--- config.mk ---
export PLATFORM = asap7
export DESIGN_NAME = axi_packetizer_flat
export DESIGN_NICKNAME = d
export VERILOG_FILES = /design/src/rtl/pkt_pkg.sv /design/src/rtl/axi_if.sv /design/src/rtl/pkt_timeout_timer.sv /design/src/rtl/axi_packetizer.sv /design/src/flat_wrapper.sv
export SDC_FILE = /design/constraint.sdc
export NUM_CORES = 1
export LEC_CHECK = 0
export BUFFER_PORTS_ARGS = -buffer_cell BUFx3_ASAP7_75t_R
export CAP_MARGIN = 20
export CORE_AREA = 1 1 11.2 11.4
export CORNER = BC
export DETAILED_ROUTE_END_ITERATION = 8
export DIE_AREA = 0 0 12.2 12.4
export GPL_ROUTABILITY_DRIVEN = 0
export PLACE_DENSITY_LB_ADDON = 0.3
export REMOVE_ABC_BUFFERS = 1
export SLEW_MARGIN = 5
export SYNTH_ARGS = -nofsm -noshare
export SYNTH_HDL_FRONTEND = slang
export SYNTH_SLANG_ARGS = --single-unit
--- constraint.sdc ---
# times in ps, capacitances in fF
create_clock -name clk -period 430 [get_ports clk]
set_input_delay 43 -clock clk [delete_from_list [all_inputs] [get_ports clk]]
set_output_delay 43 -clock clk [all_outputs]
set_load 5 [all_outputs]
--- src/rtl/pkt_pkg.sv ---
// Shared definitions for the DAQ packet framer: header magic, FSM states,
// header field widths and tuser flag positions.
package pkt_pkg;

    localparam logic [15:0] PKT_MAGIC = 16'hA55A;

    localparam int unsigned SEQ_W = 16;
    localparam int unsigned LEN_W = 16;

    // Flag positions measured down from the tuser MSB.
    localparam int unsigned HDR_FLAG_OFS = 1;
    localparam int unsigned PAD_FLAG_OFS = 2;

    typedef enum logic [2:0] {
        IDLE,
        HDR1,
        PAYLOAD,
        PAD,
        CSUM
    } pkt_state_t;

endpackage

--- src/rtl/axi_if.sv ---
// AXI-stream signal bundle with master/slave views.
interface axi_if #(
    parameter int unsigned DATA_W = 32,
    parameter int unsigned USER_W = 8
);
    logic [DATA_W-1:0] tdata;
    logic              tvalid;
    logic              tready;
    logic              tlast;
    logic [USER_W-1:0] tuser;

    modport master (output tdata, output tvalid, output tlast, output tuser, input tready);
    modport slave  (input tdata, input tvalid, input tlast, input tuser, output tready);
endinterface

--- src/rtl/pkt_timeout_timer.sv ---
// Starvation timer: counts enabled cycles and pulses expire on the cycle the
// count sits at TIMEOUT-1 while still enabled.
module pkt_timeout_timer #(
    parameter int unsigned TIMEOUT = 1024
) (
    input  logic clk,
    input  logic rst,
    input  logic clear,
    input  logic count_en,
    output logic expire
);
    localparam int unsigned W = $clog2(TIMEOUT);
    localparam logic [W-1:0] LAST = W'(TIMEOUT - 1);

    logic [W-1:0] tmo;

    assign expire = count_en && (tmo == LAST);

    always_ff @(posedge clk or posedge rst) begin
        if (rst) begin
            tmo <= '0;
        end else if (clear || expire) begin
            tmo <= '0;
        end else if (count_en) begin
            tmo <= tmo + W'(1);
        end
    end
endmodule

--- src/rtl/axi_packetizer.sv ---
// Frames 32-bit samples into fixed-length packets (2 headers + PKT_LEN payload),
// zero-padding on starvation or early tlast. Define PKT_CHECKSUM_EN for a sum trailer.
module axi_packetizer
    import pkt_pkg::*;
#(
    parameter int unsigned DATA_W  = 32,
    parameter int unsigned USER_W  = 8,
    parameter int unsigned PKT_LEN = 64,
    parameter int unsigned TIMEOUT = 1024,
    parameter logic [7:0]  CH_ID   = 8'h00
) (
    input  logic   clk,
    input  logic   rst,
    axi_if.slave   s_axi_if,
    axi_if.master  m_axi_if
);
    generate
        if (DATA_W != 32 || USER_W < 3 || PKT_LEN < 2 || PKT_LEN > 65535 || TIMEOUT < 2) begin : g_bad_cfg
            $error("axi_packetizer: unsupported parameter set");
        end
    endgenerate

    localparam logic [LEN_W-1:0]  LEN_FIELD = LEN_W'(PKT_LEN);
    localparam logic [15:0]       CNT_LAST  = 16'(PKT_LEN - 1);
    localparam logic [DATA_W-1:0] HDR0      = {PKT_MAGIC, CH_ID, 8'h00};
    localparam logic [USER_W-1:0] HDR_FLAG  = USER_W'(1) << (USER_W - HDR_FLAG_OFS);
    localparam logic [USER_W-1:0] PAD_FLAG  = USER_W'(1) << (USER_W - PAD_FLAG_OFS);

    pkt_state_t        state, nstate;
    logic [SEQ_W-1:0]  seq;
    logic [15:0]       cnt;
    logic [DATA_W-1:0] m_data;
    logic [USER_W-1:0] m_user;
    logic              m_last, m_valid;

    logic              ld, accept, load, ld_last, cnt_inc, cnt_clr, seq_inc;
    logic [DATA_W-1:0] ld_data;
    logic [USER_W-1:0] ld_user;
    logic              tmo_en, tmo_clear, tmo_expire;
    logic              unused_in_flags;

`ifdef PKT_CHECKSUM_EN
    logic [DATA_W-1:0] csum;
`endif

    assign ld              = !m_valid || m_axi_if.tready;
    assign s_axi_if.tready = (state == PAYLOAD) && ld;
    assign accept          = s_axi_if.tvalid && s_axi_if.tready;
    assign unused_in_flags = ^s_axi_if.tuser[USER_W-1:USER_W-2];

    assign m_axi_if.tdata  = m_data;
    assign m_axi_if.tuser  = m_user;
    assign m_axi_if.tlast  = m_last;
    assign m_axi_if.tvalid = m_valid;

    // Backpressure stalls count as starvation too.
    assign tmo_en    = (state == PAYLOAD) && !accept;
    assign tmo_clear = (state != PAYLOAD) || accept;

    pkt_timeout_timer #(.TIMEOUT(TIMEOUT)) u_tmo (
        .clk      (clk),
        .rst      (rst),
        .clear    (tmo_clear),
        .count_en (tmo_en),
        .expire   (tmo_expire)
    );

    always_comb begin
        nstate  = state;
        load    = 1'b0;
        ld_data = '0;
        ld_user = '0;
        ld_last = 1'b0;
        cnt_inc = 1'b0;
        cnt_clr = 1'b0;
        seq_inc = 1'b0;
        case (state)
            IDLE: begin
                if (s_axi_if.tvalid && ld) begin
                    load    = 1'b1;
                    ld_data = HDR0;
                    ld_user = HDR_FLAG;
                    cnt_clr = 1'b1;
                    nstate  = HDR1;
                end
            end
            HDR1: begin
                if (ld) begin
                    load    = 1'b1;
                    ld_data = {seq, LEN_FIELD};
                    ld_user = HDR_FLAG;
                    nstate  = PAYLOAD;
                end
            end
            PAYLOAD: begin
                if (accept) begin
                    load    = 1'b1;
                    ld_data = s_axi_if.tdata;
                    ld_user = {2'b00, s_axi_if.tuser[USER_W-3:0]};
                    cnt_inc = 1'b1;
                    if (cnt == CNT_LAST) begin
`ifdef PKT_CHECKSUM_EN
                        nstate  = CSUM;
`else
                        ld_last = 1'b1;
                        seq_inc = 1'b1;
                        nstate  = IDLE;
`endif
                    end else if (s_axi_if.tlast) begin
                        nstate = PAD;
                    end
                end else if (tmo_expire) begin
                    nstate = PAD;
                end
            end
            PAD: begin
                if (ld) begin
                    load    = 1'b1;
                    ld_user = PAD_FLAG;
                    cnt_inc = 1'b1;
                    if (cnt == CNT_LAST) begin
`ifdef PKT_CHECKSUM_EN
                        nstate  = CSUM;
`else
                        ld_last = 1'b1;
                        seq_inc = 1'b1;
                        nstate  = IDLE;
`endif
                    end
                end
            end
            CSUM: begin
`ifdef PKT_CHECKSUM_EN
                if (ld) begin
                    load    = 1'b1;
                    ld_data = csum;
                    ld_user = HDR_FLAG | PAD_FLAG;
                    ld_last = 1'b1;
                    seq_inc = 1'b1;
                    nstate  = IDLE;
                end
`else
                nstate = IDLE;
`endif
            end
            default: nstate = IDLE;
        endcase
    end

    always_ff @(posedge clk or posedge rst) begin
        if (rst) begin
            state   <= IDLE;
            seq     <= '0;
            cnt     <= '0;
            m_data  <= '0;
            m_user  <= '0;
            m_last  <= 1'b0;
            m_valid <= 1'b0;
        end else begin
            state <= nstate;
            if (load) begin
                m_valid <= 1'b1;
                m_data  <= ld_data;
                m_user  <= ld_user;
                m_last  <= ld_last;
            end else if (m_axi_if.tready) begin
                m_valid <= 1'b0;
            end
            if (cnt_clr) begin
                cnt <= '0;
            end else if (cnt_inc) begin
                cnt <= cnt + 16'd1;
            end
            if (seq_inc) begin
                seq <= seq + SEQ_W'(1);
            end
        end
    end

`ifdef PKT_CHECKSUM_EN
    // Header 0 restarts the sum; every later word of the packet accumulates.
    always_ff @(posedge clk or posedge rst) begin
        if (rst) begin
            csum <= '0;
        end else if (load && state == IDLE) begin
            csum <= ld_data;
        end else if (load) begin
            csum <= csum + ld_data;
        end
    end
`endif

endmodule

--- src/flat_wrapper.sv ---
// flat-port wrapper written by rule: the top's interface ports become plain ports
module axi_packetizer_flat import pkt_pkg::*;
#(
    parameter int unsigned DATA_W  = 32,
    parameter int unsigned USER_W  = 8,
    parameter int unsigned PKT_LEN = 64,
    parameter int unsigned TIMEOUT = 1024,
    parameter logic [7:0]  CH_ID   = 8'h00
)
  (clk, rst, s_axi_if_tdata, s_axi_if_tvalid, s_axi_if_tlast, s_axi_if_tuser, s_axi_if_tready, m_axi_if_tdata, m_axi_if_tvalid, m_axi_if_tlast, m_axi_if_tuser, m_axi_if_tready);
  axi_if #(.DATA_W(DATA_W), .USER_W(USER_W)) s_axi_if_i ();
  axi_if #(.DATA_W(DATA_W), .USER_W(USER_W)) m_axi_if_i ();
  input  logic clk;
  input  logic rst;
  input wire logic [$bits(s_axi_if_i.tdata)-1:0] s_axi_if_tdata;
  input wire logic [$bits(s_axi_if_i.tvalid)-1:0] s_axi_if_tvalid;
  input wire logic [$bits(s_axi_if_i.tlast)-1:0] s_axi_if_tlast;
  input wire logic [$bits(s_axi_if_i.tuser)-1:0] s_axi_if_tuser;
  output wire logic [$bits(s_axi_if_i.tready)-1:0] s_axi_if_tready;
  output wire logic [$bits(m_axi_if_i.tdata)-1:0] m_axi_if_tdata;
  output wire logic [$bits(m_axi_if_i.tvalid)-1:0] m_axi_if_tvalid;
  output wire logic [$bits(m_axi_if_i.tlast)-1:0] m_axi_if_tlast;
  output wire logic [$bits(m_axi_if_i.tuser)-1:0] m_axi_if_tuser;
  input wire logic [$bits(m_axi_if_i.tready)-1:0] m_axi_if_tready;
  assign s_axi_if_i.tdata = s_axi_if_tdata;
  assign s_axi_if_i.tvalid = s_axi_if_tvalid;
  assign s_axi_if_i.tlast = s_axi_if_tlast;
  assign s_axi_if_i.tuser = s_axi_if_tuser;
  assign s_axi_if_tready = s_axi_if_i.tready;
  assign m_axi_if_tdata = m_axi_if_i.tdata;
  assign m_axi_if_tvalid = m_axi_if_i.tvalid;
  assign m_axi_if_tlast = m_axi_if_i.tlast;
  assign m_axi_if_tuser = m_axi_if_i.tuser;
  assign m_axi_if_i.tready = m_axi_if_tready;
  axi_packetizer #(.DATA_W(DATA_W), .USER_W(USER_W), .PKT_LEN(PKT_LEN), .TIMEOUT(TIMEOUT), .CH_ID(CH_ID)) u_core (.clk(clk), .rst(rst), .s_axi_if(s_axi_if_i), .m_axi_if(m_axi_if_i));
endmodule
--- asap7_excerpts/config.mk ---
# From asap7/config.mk (excerpt)
# The design's config.mk overrides what is set with ?=.
export DONT_USE_CELLS          = *x1p*_ASAP7* *xp*_ASAP7*
export DONT_USE_CELLS          += SDF* ICG*
export PLACE_DENSITY ?= 0.60
export MIN_ROUTING_LAYER       ?= M2
export MIN_CLK_ROUTING_LAYER   ?= M4
export MAX_ROUTING_LAYER       ?= M7
--- asap7_excerpts/tech.lef ---
# From asap7/lef/asap7_tech_1x_201209.lef (excerpt)
LAYER M2
  TYPE ROUTING ;
  DIRECTION HORIZONTAL ;
  WIDTH 0.018 ;
  PITCH 0.045 0.036 ;
END M2
LAYER M3
  TYPE ROUTING ;
  DIRECTION VERTICAL ;
  PITCH 0.036 ;
  WIDTH 0.018 ;
END M3
LAYER M4
  TYPE ROUTING ;
  DIRECTION HORIZONTAL ;
  PITCH 0.048 ;
  WIDTH 0.024 ;
END M4
LAYER M5
  TYPE ROUTING ;
  DIRECTION VERTICAL ;
  PITCH 0.048 ;
  WIDTH 0.024 ;
END M5
LAYER M6
  TYPE ROUTING ;
  DIRECTION HORIZONTAL ;
  PITCH 0.064 ;
  WIDTH 0.032 ;
END M6
LAYER M7
  TYPE ROUTING ;
  DIRECTION VERTICAL ;
  PITCH 0.064 ;
  WIDTH 0.032 ;
  TYPE ROUTING ;
  DIRECTION VERTICAL ;
END M7
# From asap7/lef/asap7sc7p5t_28_R_1x_220121a.lef (excerpt)
SITE asap7sc7p5t
  CLASS CORE ;
  SIZE 0.054 BY 0.270 ;
END asap7sc7p5t
--- asap7_excerpts/setRC.tcl ---
# From asap7/setRC.tcl (excerpt)
# kohm/um and fF/um, for estimates until the routed wires are extracted.
set_layer_rc -layer M2 -resistance 4.62311E-02 -capacitance 1.84542E-01
set_layer_rc -layer M3 -resistance 3.63251E-02 -capacitance 1.53955E-01
set_layer_rc -layer M4 -resistance 2.03083E-02 -capacitance 1.89434E-01
set_layer_rc -layer M5 -resistance 1.93005E-02 -capacitance 1.71593E-01
set_layer_rc -layer M6 -resistance 1.18619E-02 -capacitance 1.76146E-01
set_layer_rc -layer M7 -resistance 1.25311E-02 -capacitance 1.47030E-01
set_wire_rc -signal -resistance 3.23151E-02 -capacitance 1.73323E-01
set_wire_rc -clock -resistance 5.13971E-02 -capacitance 1.44549E-01
--- asap7_excerpts/cells.lib ---
/* Excerpt of the cell library that the flow read, with its values unchanged. It holds, for a
   selection of cell families, the type with the most total area after synthesis of the first run.
   It also covers part of the worst setup path after layout of the first run. Some of that path's
   arcs have their delay table, with only the index points near the path's slews and loads. The
   other tables are samples, cut to their first index points. All files have the units and
   conditions of the first. Everything else is left out. */
/* asap7/lib/NLDM/asap7sc7p5t_AO_RVT_FF_nldm_211120.lib.gz */
library (asap7sc7p5t_AO_RVT_FF_nldm_211120) {
  delay_model : table_lookup;
  capacitive_load_unit (1,ff);
  leakage_power_unit : "1pW";
  time_unit : "1ps";
  voltage_unit : "1V";
  nom_temperature : 0;
  nom_voltage : 0.77;
  operating_conditions (PVT_0P77V_0C) {
    process : 1;
    temperature : 0;
    voltage : 0.77;
  }
  cell (AO32x1_ASAP7_75t_R) {
    area : 0.11664;
    leakage_power () {
      value : 81.0493;
    }
    pin (Y) {
      direction : output;
      function : "(A1 * A2 * A3) + (B1 * B2)";
    }
    pin (A1) {
      direction : input;
      capacitance : 0.555933;
    }
    pin (A2) {
      direction : input;
      capacitance : 0.469737;
    }
    pin (A3) {
      direction : input;
      capacitance : 0.517448;
    }
    pin (B1) {
      direction : input;
      capacitance : 0.485909;
    }
    pin (B2) {
      direction : input;
      capacitance : 0.443089;
    }
  }
}
/* asap7/lib/NLDM/asap7sc7p5t_SIMPLE_RVT_FF_nldm_211120.lib.gz */
library (asap7sc7p5t_SIMPLE_RVT_FF_nldm_250407) {
  lu_table_template (delay_template_7x7) {
    variable_1 : input_net_transition;
    variable_2 : total_output_net_capacitance;
  }
  power_lut_template (power_template_7x7) {
    variable_1 : input_transition_time;
    variable_2 : total_output_net_capacitance;
  }
  cell (OR2x2_ASAP7_75t_R) {
    area : 0.08748;
    pin (Y) {
      direction : output;
      function : "(A) + (B)";
      timing () {
        related_pin : "A";
        timing_sense : positive_unate;
        timing_type : combinational;
        cell_fall (delay_template_7x7) {
          index_1 ("20, 40");
          index_2 ("2.88, 5.76, 11.52");
          values ( \
            "22.4971, 26.5933, 33.8285", \
            "26.0188, 30.2268, 37.5396" \
          );
        }
      }
    }
    pin (A) {
      direction : input;
      capacitance : 0.574119;
    }
    pin (B) {
      direction : input;
      capacitance : 0.572042;
    }
  }
  cell (OR5x1_ASAP7_75t_R) {
    area : 0.11664;
    pin (Y) {
      direction : output;
      function : "(A) + (B) + (C) + (D) + (E)";
      timing () {
        related_pin : "C";
        timing_sense : positive_unate;
        timing_type : combinational;
        cell_fall (delay_template_7x7) {
          index_1 ("40, 80");
          index_2 ("0.72, 1.44, 2.88, 5.76, 11.52, 23.04");
          values ( \
            "35.7405, 38.9704, 44.1566, 52.6885, 67.4474, 94.7496", \
            "40.6715, 43.9765, 49.3429, 58.0988, 73.124, 100.549" \
          );
        }
      }
      timing () {
        related_pin : "E";
        timing_sense : positive_unate;
        timing_type : combinational;
        cell_fall (delay_template_7x7) {
          index_1 ("5, 10, 20");
          index_2 ("2.88, 5.76, 11.52, 23.04");
          values ( \
            "39.835, 48.3359, 63.0679, 90.3514", \
            "40.6736, 49.1681, 63.9006, 91.1815", \
            "42.1233, 50.6051, 65.3382, 92.6386" \
          );
        }
      }
    }
    pin (A) {
      direction : input;
      capacitance : 0.56734;
    }
    pin (B) {
      direction : input;
      capacitance : 0.522478;
    }
    pin (C) {
      direction : input;
      capacitance : 0.520474;
    }
    pin (D) {
      direction : input;
      capacitance : 0.52088;
    }
    pin (E) {
      direction : input;
      capacitance : 0.561649;
    }
  }
  cell (XOR2x2_ASAP7_75t_R) {
    area : 0.16038;
    cell_leakage_power : 157.72;
    leakage_power () {
      value : 157.72;
    }
    pin (Y) {
      direction : output;
      function : "(A * !B) + (!A * B)";
      timing () {
        related_pin : "B";
        timing_sense : non_unate;
        timing_type : combinational;
        cell_rise (delay_template_7x7) {
          index_1 ("5, 10, 20, 40");
          index_2 ("1.44, 2.88");
          values ( \
            "23.7563, 26.3745", \
            "25.3921, 28.0178", \
            "28.3523, 30.9757", \
            "32.7811, 35.3928" \
          );
        }
      }
      internal_power () {
        related_pin : "B";
        rise_power (power_template_7x7) {
          index_1 ("5, 10");
          index_2 ("1.44, 2.88, 5.76");
          values ( \
            "1.3127, 1.32641, 1.34903", \
            "1.30027, 1.31675, 1.33465" \
          );
        }
      }
    }
    pin (A) {
      direction : input;
      capacitance : 0.995826;
    }
    pin (B) {
      direction : input;
      capacitance : 1.08174;
    }
  }
}
/* asap7/lib/NLDM/asap7sc7p5t_SEQ_RVT_FF_nldm_220123.lib */
library (asap7sc7p5t_SEQ_RVT_FF_nldm_220123) {
  lu_table_template (delay_template_7x7) {
    variable_1 : input_net_transition;
    variable_2 : total_output_net_capacitance;
  }
  power_lut_template (passive_power_template_7x1) {
    variable_1 : input_transition_time;
  }
  cell (DFFASRHQNx1_ASAP7_75t_R) {
    area : 0.37908;
    leakage_power () {
      value : 190.671;
    }
    pin (QN) {
      direction : output;
      function : "IQN";
      timing () {
        related_pin : "CLK";
        timing_sense : non_unate;
        timing_type : rising_edge;
        cell_fall (delay_template_7x7) {
          index_1 ("20, 40, 80");
          index_2 ("2.88, 5.76");
          values ( \
            "51.0991, 60.73", \
            "55.2367, 64.8754", \
            "60.7485, 70.3828" \
          );
        }
      }
    }
    pin (CLK) {
      direction : input;
      capacitance : 0.503152;
      internal_power () {
        when : "(!D * !RESETN * !SETN * !QN)";
        rise_power (passive_power_template_7x1) {
          index_1 ("5, 10");
          values ( \
            "0.3345, 0.32966" \
          );
        }
      }
    }
    pin (D) {
      direction : input;
      capacitance : 0.623429;
    }
    pin (RESETN) {
      direction : input;
      capacitance : 0.802909;
    }
    pin (SETN) {
      direction : input;
      capacitance : 1.16446;
    }
    ff (IQN,IQNN) {
      clear : "!SETN";
      clocked_on : "CLK";
      next_state : "!D";
      preset : "!RESETN";
    }
  }
}
* Cells and area after synthesis of the first run, for the excerpt's cell types
** Instances and area
- DFFASRHQNx1 :: count 86, total area 32.601 µm²
- XOR2x2 :: count 19, total area 3.047 µm²
- AO32x1 :: count 22, total area 2.566 µm²
- OR5x1 :: count 8, total area 0.933 µm²
- OR2x2 :: count 4, total area 0.350 µm²
- other types (21) :: count 240, total area 20.704 µm²
- total :: count 379, total area 60.201 µm²

* Worst setup path after layout of the first run, arc by arc
Loads are pin plus wire capacitance. Wire resistance can move a delay away from a plain table lookup.
** Launch
- Kind :: register to register
- Launch clock arrival :: 46.1 ps
** Arcs
- DFFASRHQNx1 :: pins CLK -> QN, edge in and out rise -> fall, wire delay to the input 0.0 ps, input slew 27.1 ps, output load 4.52 fF, arc delay 57.9 ps, arrival at the output 104.0 ps
- OR2x2 :: pins A -> Y, edge in and out fall -> fall, wire delay to the input 0.2 ps, input slew 36.6 ps, output load 4.16 fF, arc delay 27.0 ps, arrival at the output 131.2 ps
- OR5x1 :: pins E -> Y, edge in and out fall -> fall, wire delay to the input 0.6 ps, input slew 16.2 ps, output load 8.95 fF, arc delay 56.9 ps, arrival at the output 188.7 ps
- OR5x1 :: pins C -> Y, edge in and out fall -> fall, wire delay to the input 2.5 ps, input slew 56.5 ps, output load 11.84 fF, arc delay 69.5 ps, arrival at the output 260.8 ps
- OR5x1 :: pins C -> Y, edge in and out fall -> fall, wire delay to the input 1.1 ps, input slew 69.6 ps, output load 1.13 fF, arc delay 41.2 ps, arrival at the output 303.1 ps
- XOR2x2 :: pins B -> Y, edge in and out fall -> rise, wire delay to the input 0.1 ps, input slew 14.4 ps, output load 0.77 fF, arc delay 25.5 ps, arrival at the output 328.6 ps
** At the end point
- Data arrival time :: 328.7 ps
- Required time :: 464.2 ps
- Setup slack :: 135.5 ps

==> results of run 1 <==
## cell usage in the layout, fill, tap and decap left out
master | netlist | layout
OR3x1 | 19 | 19
AOI21x1 | 17 | 17
NOR3x1 | 1 | 1
XNOR2x2 | 3 | 3
NOR2x1 | 6 | 6
OR4x1 | 11 | 11
OR5x1 | 8 | 8
TIEHIx1 | 1 | 86
DFFASRHQNx1 | 86 | 86
AOI22x1 | 1 | 1
NAND2x1 | 20 | 20
AO21x1 | 12 | 12
AND4x1 | 2 | 2
AND2x2 | 10 | 10
OAI21x1 | 16 | 16
OA21x2 | 21 | 21
AO221x1 | 1 | 1
OA211x2 | 3 | 3
INVx2 | 0 | 1
BUFx2 | 20 | 11
OR2x2 | 4 | 4
BUFx8 | 0 | 1
AND3x1 | 28 | 28
AO32x1 | 22 | 22
BUFx12 | 0 | 2
XOR2x2 | 19 | 19
INVx1 | 45 | 44
BUFx3 | 2 | 87
## per-layer routing
| layer | GRT usage (%) | vias to the layer above | wire [um] |
|---|---|---|---|
| M1 | - | 1544 | - |
| M2 | 20.9 | 2289 | 384 |
| M3 | 18.7 | 281 | 543 |
| M4 | 2.79 | 59 | 126 |
| M5 | 3.93 | 0 | 57 |
| M6 | 0 | 0 | 0 |
| M7 | 0 | - | 0 |
## registers in the layout, summed over array words and instances (netlist names)
name	flops
u_core.m_axi_if.tlast	1
u_core.cnt	16
u_core.state	2
u_core.seq	16
u_core.u_tmo.tmo	10
u_core.m_axi_if.tdata	32
u_core.m_axi_if.tvalid	1
u_core.m_axi_if.tuser	8
## final cells by class
type	instances	area [um2]
Timing Repair Buffer	87	7.61
Fill cell	536	30.7
Multi-Input combinational cell	224	23.8
Sequential cell	86	32.6
Tap cell	76	2.22
Tie cell	86	3.76
Inverter	45	1.98
Clock buffer	14	1.44
## critical path: cells and delay by family (launching register included)
kind             cells  cell delay (ps)
AND/OR/NAND/NOR      4              195
flip-flops           1               58
XOR/XNOR             1               25
## final timing paths
check / endpoint / slack (ps) / cells past startpoint
min: u_core.m_axi_if.tdata[7]$_DFFE_PP0P_ / 7 / 2
max: u_core.seq[15]$_DFFE_PP0P_ / 136 / 5
min in group asynchronous: u_core.m_axi_if.tdata[7]$_DFFE_PP0P_ / 27 / 2
max in group asynchronous: u_core.u_tmo.tmo[3]$_DFF_PP0_ / 307 / 3
min reg2reg: u_core.m_axi_if.tdata[17]$_DFFE_PP0P_ / 40 / 1
max reg2reg: u_core.seq[15]$_DFFE_PP0P_ / 136 / 5
## power by group through the flow
stage,clock network (uW),registers [uW],logic (uW)
floorplan,0,310,110
global placement,0,313,137
detailed placement,0,313,139
CTS,171,307,139
global route,181,309,146
finish,169,307,139
## per-stage QoR
step                total power (uW)  utilization [%]  cell area [um2]  setup WS (ps)
finish                           615             70.5             73.4            136
global route                     635             70.5             73.4            129
CTS                              617             70.5             73.4            137
detailed placement               452             69.1             72.0            143
global placement                 449             69.1             72.0            146
floorplan                        420                -             62.1            133
## cells by family after synthesis
family	after synthesis
xor+xnor	22
other cells	1
buf+inv	68
simple gates	109
flops	86
compound gates	93
==> run_results.csv, run 1 <==
group,metric,value,unit
run_status,run_status,"finished clean",
sta,max_slew_margin,38.0,%
worst_setup_path,end_kind,"register",
clock_network,cts-root-buf,"BUFx2",
worst_setup_path,cp_max_fo,13,
synthesis,synth.most_common_cell,"DFFASRHQNx1",
clock_network,clockBufferDepth,2,
global_route,grt_usage,9.35,%
drt,vias_per_cell,6.75,
drt,wire_per_inst,1.80,um
floorplan,ios,88,
clock_network,ctsResizeCount,0,
sta,slew_viol_final,0,
clock_network,cts_sinks,86,
synthesis,synth_comb_area_leader,"compound AO/OA/AOI/OAI gates",
clock_network,cts_setup_buffers,0,
global_route,grt_max_degree,58,
synthesis,synth_flop_cell,"DFFASRHQNx1",
synthesis,ys_types,26,
place,post-dp-hpwl,791,um
clock_network,cts_buffers,9,
power_and_ir_drop,p_int,418,uW
min_path,min-delay-start,"s_axi_if_tdata[7]",
sta,clock_skew,3.56,ps
worst_setup_path,critPathRequiredTime,464,ps
synthesis,synth.yosys.seq_area_share,54.2,%
power_and_ir_drop,p_seq_share,49.9,%
finish,instances_no_fill,618,
flow_run,maxCapViolations,0,
synthesis,synth_area_per_cell,0.159,um2
drt,drc,0,
clock_network,postCtsHoldBufs,0,
drt,detail_route.first_pass.iterations,4,
sta,hold_viol_final,0,
global_route,grt_pass1_wl,1.84,mm
synthesis,synth_common_cells,"DFFASRHQNx1 (86), INVx1 (45), AND3x1 (28)",
floorplan,num_rows,38,
global_route,overflow,0,
floorplan,die_w,12.2,um
power_and_ir_drop,powerDensity,8380,nW/um2
power_and_ir_drop,leakage,0.0359,uW
clock_network,clkTransAtPathRegs,27,ps
power_and_ir_drop,pwr-share-comb,22.7,%
sta,setup_viol,0,
power_and_ir_drop,p_sw,197,uW
synthesis,yosysWarnings,1,
worst_setup_path,critPathSlowestCell,"OR5x1",
clock_network,cts_tree,"built",
worst_setup_path,critPathArrivalTime,329,ps
worst_setup_path,crit-reg2reg-launch,"u_core.cnt[0]$_DFFE_PP0P_",
worst_setup_path,cp-startpoint,"u_core.cnt[0]$_DFFE_PP0P_",
synthesis,synthArstFlopShare,100,%
place,dp.cells,604,
global_route,grt_pass1_vias,4020,
power_and_ir_drop,p_sw_share,32.0,%
power_and_ir_drop,clockPowerShare,27.5,%
finish,drive_gt1_share,29.9,%
finish,insertedDiodeCount,0,
drt,drt_wl_total,1.11,mm
synthesis,netlist_area,60.2,um2
sta,period_share,68.5,%
min_path,hold_path.class,"input port to register",
sta,whs,7.15,ps
floorplan,core-area,104,um2
worst_setup_path,path_class,"register to register",
power_and_ir_drop,ir_drop,3390,uV
drt,drt_iter0_drc,137,
drt,dr_total_vias,4173,
sta,min_period,294,ps
sta,worst_slew_pin_slew,198,ps
synthesis,synth_area_leader_cell,"DFFASRHQNx1",
floorplan,die_y,12.4,um
finish,syn_to_final_growth,22.0,%
clock_network,clk_latency,47,ps
synthesis,synth_seq_cells,86,
finish,nets,584,
worst_setup_path,critPathLaunchType,"register",
synthesis,synthXorXnorAreaFrac,5.86,%
sta,max_freq,3400,MHz
floorplan,initial_core_util,57.8,%
synthesis,synthAdderAreaFrac,0,%
sta,finalSetupTns,0,ps
worst_setup_path,cp_cell_sequence,"OR2x2, OR5x1, OR5x1, OR5x1, XOR2x2",
synthesis,yosys-top-cells-area,"DFFASRHQNx1 (54%), XOR2x2 (5.1%), AO32x1 (4.3%), AND3x1 (4.1%), OA21x2 (3.6%)",
synthesis,yosys.area_share.simple,16.7,%
drt,route.antenna.remaining_nets,0,
place,place.port_buffers,85,
sta,rsz0062_at_grt,"false",
worst_setup_path,max_stage_delay,70,ps
synthesis,synth-compound-area-share,17.0,%
clock_network,htreeDepth,3,
floorplan,die_area,151,um2
worst_setup_path,cp_common_cell,"OR5x1",
synthesis,synth_top_area_share,54.2,%
synthesis,netlist_instances,379,
(Power assumes the default switching activity.)
==> inputs of run 2 (changes only) <==
--- a/config.mk
+++ b/config.mk
@@ -7,10 +7,10 @@
 export LEC_CHECK = 0
 export BUFFER_PORTS_ARGS = -buffer_cell BUFx3_ASAP7_75t_R
 export CAP_MARGIN = 20
-export CORE_AREA = 1 1 11.2 11.4
+export CORE_AREA = 1 1 12 12.2
 export CORNER = BC
 export DETAILED_ROUTE_END_ITERATION = 8
-export DIE_AREA = 0 0 12.2 12.4
+export DIE_AREA = 0 0 13 13.2
 export GPL_ROUTABILITY_DRIVEN = 0
 export PLACE_DENSITY_LB_ADDON = 0.3
 export REMOVE_ABC_BUFFERS = 1
==> constraint.sdc (replaced) <==
# times in ps, capacitances in fF
create_clock -name clk -period 240 [get_ports clk]
set_input_delay 24 -clock clk [delete_from_list [all_inputs] [get_ports clk]]
set_output_delay 24 -clock clk [all_outputs]
set_load 5 [all_outputs]
==> run_results.csv, run 2 (same netlist as run 1, synthesis figures left out) <==
group,metric,value,unit
finish,final_design_area_no_fill,80.4,um2
drt,drt_wl_total,1.24,mm
finish,final_cell_mix,"BUFx3 (109), DFFASRHQNx1 (86), TIEHIx1 (86), BUFx2 (55), INVx1 (44)",
finish,largest_reg_flops,32,
global_route,grt_max_degree,47,
worst_setup_path,cp-startpoint,"u_core.cnt[1]$_DFFE_PP0P_",
power_and_ir_drop,powerDensity,14700,nW/um2
worst_setup_path,cp_max_fo,13,
sta,max_freq,4300,MHz
clock_network,clkTransAtPathRegs,22,ps
drt,detail_route.first_pass.iterations,4,
floorplan,initial_core_util,49.6,%
power_and_ir_drop,p_int,769,uW
worst_setup_path,critPathRequiredTime,276,ps
min_path,min-delay-start,"s_axi_if_tdata[19]",
worst_setup_path,crit-reg2reg-launch,"u_core.cnt[1]$_DFFE_PP0P_",
floorplan,ios,88,
finish,nets,663,
flow_run,maxCapViolations,0,
sta,min_period,233,ps
finish,insertedDiodeCount,0,
drt,drt_iter0_drc,124,
clock_network,cts_tree,"built",
sta,max_slew_margin,70.6,%
min_path,hold_path.class,"input port to register",
clock_network,clockBufferDepth,2,
power_and_ir_drop,p_sw_share,34.9,%
sta,finalSetupTns,0,ps
drt,drc,0,
worst_setup_path,end_kind,"register",
place,post-dp-hpwl,858,um
floorplan,die_area,172,um2
sta,slew_viol_final,0,
place,place.port_buffers,85,
power_and_ir_drop,p_seq_share,45.0,%
floorplan,die_y,13.2,um
worst_setup_path,critPathLaunchType,"register",
floorplan,num_rows,41,
sta,period_share,96.9,%
worst_setup_path,critPathArrivalTime,268,ps
finish,mostFrequentLayoutCell,"BUFx3",
global_route,grt_pass1_wl,2.03,mm
clock_network,cts_buffers,9,
sta,worst_slew_pin_slew,94.2,ps
power_and_ir_drop,pwr-share-comb,27.4,%
drt,vias_per_cell,6.54,
clock_network,cts-root-buf,"BUFx4",
drt,wire_per_inst,1.76,um
power_and_ir_drop,ir_drop,6410,uV
power_and_ir_drop,clockPowerShare,27.6,%
global_route,grt_usage,8.95,%
clock_network,clk_latency,49,ps
sta,hold_viol_final,0,
sta,setup_viol,0,
finish,register_area,32.6,um2
worst_setup_path,rrSetupSlack,7,ps
finish,final_util,66.3,%
finish,drive_gt1_share,39.2,%
finish,syn_to_final_growth,33.6,%
finish,multi_input_area,23.8,um2
drt,dr_total_vias,4610,
run_status,run_status,"finished clean",
clock_network,cts_setup_buffers,0,
floorplan,core-area,121,um2
clock_network,htreeDepth,3,
finish,fillers,584,
place,post_dp_cell_area,74.4,um2
global_route,grt_pass1_vias,4287,
clock_network,cts_sinks,86,
sta,clock_skew,3.93,ps
power_and_ir_drop,leakage,0.0409,uW
floorplan,die_w,13,um
global_route,overflow,0,
power_and_ir_drop,p_sw,412,uW
sta,whs,1.61,ps
sta,rsz0062_at_grt,"false",
drt,route.antenna.remaining_nets,0,
worst_setup_path,path_class,"register to register",
[run 2: repair_timing]
action / 4_1_cts / 5_1_grt
hold buffers: 54 / 1
hold endpoints to repair: 51 / 1
endpoints found under the setup margin: 0 / 1
resized for setup: 0 / 1
[run 2: power by group through the flow]
stage	Sequential, uW	Clock [uW]	Combinational, uW
3_3_place_gp	543	0	299
2_1_floorplan	556	0	197
5_1_grt	535	344	337
4_1_cts	531	328	323
3_5_place_dp	544	0	302
6_report	531	326	324
[run 2: layout make-up]
type                       instances  share of cell area, %
clock buffer                       9                   1.14
sequential                        86                   40.5
tap                               82                   2.97
timing repair buffer             166                   17.2
clock inverter                     7                   1.38
inverter                          45                   2.47
tie                               86                   4.68
multi-input combinational        224                   29.6
[run 2: per-stage QoR]
step | total power, uW | instances | setup WS, ps
after floorplan | 753 | 441 | -56.7
final | 1180 | 705 | 7.35
after global placement | 841 | 634 | 11.8
after CTS | 1180 | 704 | 7.13
after detailed placement | 846 | 634 | 10.6
after global routing | 1220 | 705 | 2.74
[run 2: critical path: stages (launching register included)]
cell	delay, ps
DFFASRHQNx1	48
OR2x2	22
OR5x1	35
OR5x1	35
BUFx6f	19
OR5x1	35
XOR2x2	25
[run 2: final timing paths]
check | to | cells after the start
setup / recovery | u_core.seq[12]$_DFFE_PP0P_ | 6
setup reg to reg | u_core.seq[12]$_DFFE_PP0P_ | 6
min in group asynchronous | u_core.m_axi_if.tdata[15]$_DFFE_PP0P_ | 4
hold / removal | u_core.m_axi_if.tdata[19]$_DFFE_PP0P_ | 4
max in group asynchronous | u_core.seq[5]$_DFFE_PP0P_ | 5
hold reg to reg | u_core.m_axi_if.tlast$_DFFE_PP0P_ | 1
[run 2: metal layers]
| metal | routed length (um) | part of all wire (%) | track usage [%] | vias up |
|---|---|---|---|---|
| M1 | - | - | - | 1704 |
| M2 | 442 | 36 | 21.3 | 2528 |
| M3 | 615 | 49 | 17.3 | 332 |
| M4 | 138 | 11 | 2.33 | 46 |
| M5 | 46 | 3.7 | 3.25 | 0 |
| M6 | 0 | 0 | 0 | 0 |
| M7 | 0 | 0 | 0 | - |
==> inputs of run 3 (changes only) <==
--- a/config.mk
+++ b/config.mk
@@ -7,12 +7,12 @@
 export LEC_CHECK = 0
 export BUFFER_PORTS_ARGS = -buffer_cell BUFx3_ASAP7_75t_R
 export CAP_MARGIN = 20
-export CORE_AREA = 1 1 12 12.2
+export CORE_AREA = 1 1 11.5 11.7
 export CORNER = BC
 export DETAILED_ROUTE_END_ITERATION = 8
-export DIE_AREA = 0 0 13 13.2
+export DIE_AREA = 0 0 12.5 12.7
 export GPL_ROUTABILITY_DRIVEN = 0
-export PLACE_DENSITY_LB_ADDON = 0.3
+export PLACE_DENSITY = 0.8
 export REMOVE_ABC_BUFFERS = 1
 export SLEW_MARGIN = 5
 export SYNTH_ARGS = -nofsm -noshare
==> constraint.sdc (replaced) <==
# times in ps, capacitances in fF
create_clock -name clk -period 265 [get_ports clk]
set_input_delay 26.5 -clock clk [delete_from_list [all_inputs] [get_ports clk]]
set_output_delay 26.5 -clock clk [all_outputs]
set_load 5 [all_outputs]
==> run_results.csv, run 3 (same netlist as run 1, synthesis figures left out) <==
group,metric,value,unit
floorplan,initial_core_util,54.9,%
worst_setup_path,critPathLaunchType,"register",
drt,drc,0,
global_route,grt_max_degree,44,
worst_setup_path,path_class,"register to register",
clock_network,clkTransAtPathRegs,27,ps
place,post-dp-hpwl,847,um
power_and_ir_drop,powerDensity,13300,nW/um2
power_and_ir_drop,p_sw,338,uW
worst_setup_path,cpLargestDelayFamily,"simple AND/OR/NAND/NOR gates",
floorplan,die_area,159,um2
finish,drive_gt1_share,37.5,%
power_and_ir_drop,ir_drop,4860,uV
global_route,top_usage_layer,"M2",
clock_network,clockBufferDepth,2,
finish,nets,646,
min_path,min-delay-start,"s_axi_if_tdata[15]",
worst_setup_path,reg2regPathDepth,5,
global_route,grt_pass1_wl,1.97,mm
floorplan,num_rows,39,
global_route,use_m3,19.4,%
worst_setup_path,cp_common_cell,"OR5x1",
clock_network,cts-root-buf,"BUFx2",
floorplan,die_y,12.7,um
sta,worst_slew_pin_slew,160,ps
drt,dr_total_vias,4503,
sta,setup_viol,0,
min_path,hold_depth,3,
finish,largest_reg_flops,32,
finish,mostFrequentLayoutCell,"BUFx3",
drt,wl_m4,133,um
finish,insertedDiodeCount,0,
worst_setup_path,cp_cell_sequence,"OR2x2, OR5x1, OR5x1, OR5x1, XOR2x2",
floorplan,die_w,12.5,um
global_route,grt_usage,9.56,%
finish,final_design_area_no_fill,78.4,um2
worst_setup_path,rrSetupSlack,10,ps
power_and_ir_drop,leakage,0.0395,uW
sta,period_share,96.2,%
drt,vias_per_cell,6.58,
sta,rsz0062_at_grt,"false",
drt,drt_iter0_drc,122,
worst_setup_path,critPathSlowestCell,"OR5x1",
floorplan,core-area,110,um2
run_status,run_status,"finished clean",
floorplan,ios,88,
place,place.port_buffers,85,
clock_network,cts_tree,"built",
worst_setup_path,critPathArrivalTime,290,ps
drt,wire_per_inst,1.82,um
worst_setup_path,max_stage_delay,60,ps
worst_setup_path,end_kind,"register",
drt,route.antenna.remaining_nets,0,
finish,syn_to_final_growth,30.2,%
worst_setup_path,regToRegEndpoint,"u_core.seq[15]$_DFFE_PP0P_",
clock_network,htreeDepth,3,
clock_network,cts_sinks,86,
worst_setup_path,cp_max_fo,12,
global_route,overflow,0,
global_route,m4_usage,2.72,%
sta,max_freq,3920,MHz
global_route,grt_pass1_vias,4174,
finish,final_util,71.4,%
finish,fillers,535,
place,post_dp_cell_area,73.0,um2
drt,m3_length,639,um
sta,clock_skew,4.10,ps
clock_network,cts_setup_buffers,0,
power_and_ir_drop,pwr-share-comb,24.1,%
global_route,grtUsagem2,21.6,%
worst_setup_path,critical_path_buf_inv_count,0,
flow_run,maxCapViolations,0,
worst_setup_path,crit-reg2reg-launch,"u_core.cnt[1]$_DFFE_PP0P_",
clock_network,clk_latency,49,ps
drt,drt_wl_total,1.24,mm
finish,final_cell_mix,"BUFx3 (96), DFFASRHQNx1 (86), TIEHIx1 (86), BUFx2 (62), INVx1 (44)",
drt,detail_route.first_pass.iterations,5,
power_and_ir_drop,p_int,703,uW
min_path,min_to,"u_core.m_axi_if.tdata[15]$_DFFE_PP0P_",
sta,hold_viol_final,0,
power_and_ir_drop,p_sw_share,32.5,%
sta,max_slew_margin,50.0,%
power_and_ir_drop,clockPowerShare,28.0,%
sta,min_period,255,ps
drt,wl_m2,420,um
power_and_ir_drop,p_seq_share,47.9,%
clock_network,cts_buffers,9,
sta,slew_viol_final,0,
min_path,hold_path.class,"input port to register",
worst_setup_path,critPathRequiredTime,300,ps
[run 3: cell types whose count changed in the layout (fill, tap and decap cells not counted), moves of 3 or more]
cell | previous run | this run
INVx4 | 3 | 0
BUFx2 | 55 | 62
BUFx4 | 9 | 0
BUFx3 | 109 | 96
BUFx8 | 0 | 3
[run 3: repair_timing]
action	in CTS	in global routing
resized for setup	1	0
endpoints found under the hold margin	30	19
hold buffers	33	19
endpoints found under the setup margin	1	0
[run 3: stage by stage]
step | power, uW | worst slack, ps | setup TNS, ps | cells | hold WS, ps
floorplan | 682 | -31.7 | -240 | 441 | 31.1
CTS | 1040 | 11.9 | 0 | 665 | 0.0574
finish | 1040 | 10.1 | 0 | 684 | 3.14
detailed placement | 740 | 16.8 | 0 | 616 | 38.8
global placement | 734 | 20.4 | 0 | 616 | 38.7
global route | 1070 | 4.31 | 0 | 684 | 0.484
[run 3: metal layers]
| layer | part of all wire, % | up-vias |
|---|---|---|
| M3 | 51 | 307 |
| M4 | 11 | 59 |
| M5 | 4.1 | 0 |
| M6 | 0 | 0 |
| M1 | - | 1670 |
| M2 | 34 | 2467 |
| M7 | 0 | - |
[run 3: worst max-delay path by stage]
stage	startpoint	end	slack [ps]	depth (start not counted)
2_1_floorplan	u_core.state[0]$_DFFE_PP0P_	u_core.seq[12]$_DFFE_PP0P_	-32	5
3_3_place_gp	u_core.cnt[1]$_DFFE_PP0P_	u_core.seq[12]$_DFFE_PP0P_	20	5
3_5_place_dp	u_core.cnt[1]$_DFFE_PP0P_	u_core.seq[15]$_DFFE_PP0P_	17	5
4_1_cts	u_core.cnt[1]$_DFFE_PP0P_	u_core.seq[15]$_DFFE_PP0P_	12	5
5_1_grt	u_core.state[1]$_DFFE_PP0P_	s_axi_if_tready	4	3
6_report	u_core.cnt[1]$_DFFE_PP0P_	u_core.seq[15]$_DFFE_PP0P_	10	5
[run 3: power by group through the flow]
| stage | Sequential, uW | Clock [uW] | Combinational, uW |
|---|---|---|---|
| global placement | 506 | 0 | 227 |
| finish | 499 | 291 | 251 |
| floorplan | 503 | 0 | 178 |
| detailed placement | 509 | 0 | 231 |
| global route | 502 | 310 | 261 |
| CTS | 498 | 295 | 244 |
[run 3: layout make-up]
| cell class | count | area, um2 | share of cell area [%] |
|---|---|---|---|
| clock buffer | 14 | 1.49 | 1.90 |
| inverter | 45 | 1.98 | 2.53 |
| multi-input combinational | 224 | 23.8 | 30.4 |
| tap | 78 | 2.27 | 2.90 |
| sequential | 86 | 32.6 | 41.6 |
| clock inverter | 2 | 0.146 | 0.186 |
| tie | 86 | 3.76 | 4.80 |
| timing repair buffer | 149 | 12.3 | 15.7 |
[run 3: worst min-delay path: stages]
cell,delay [ps]
BUFx2,11
BUFx3,11
AO32x1,17
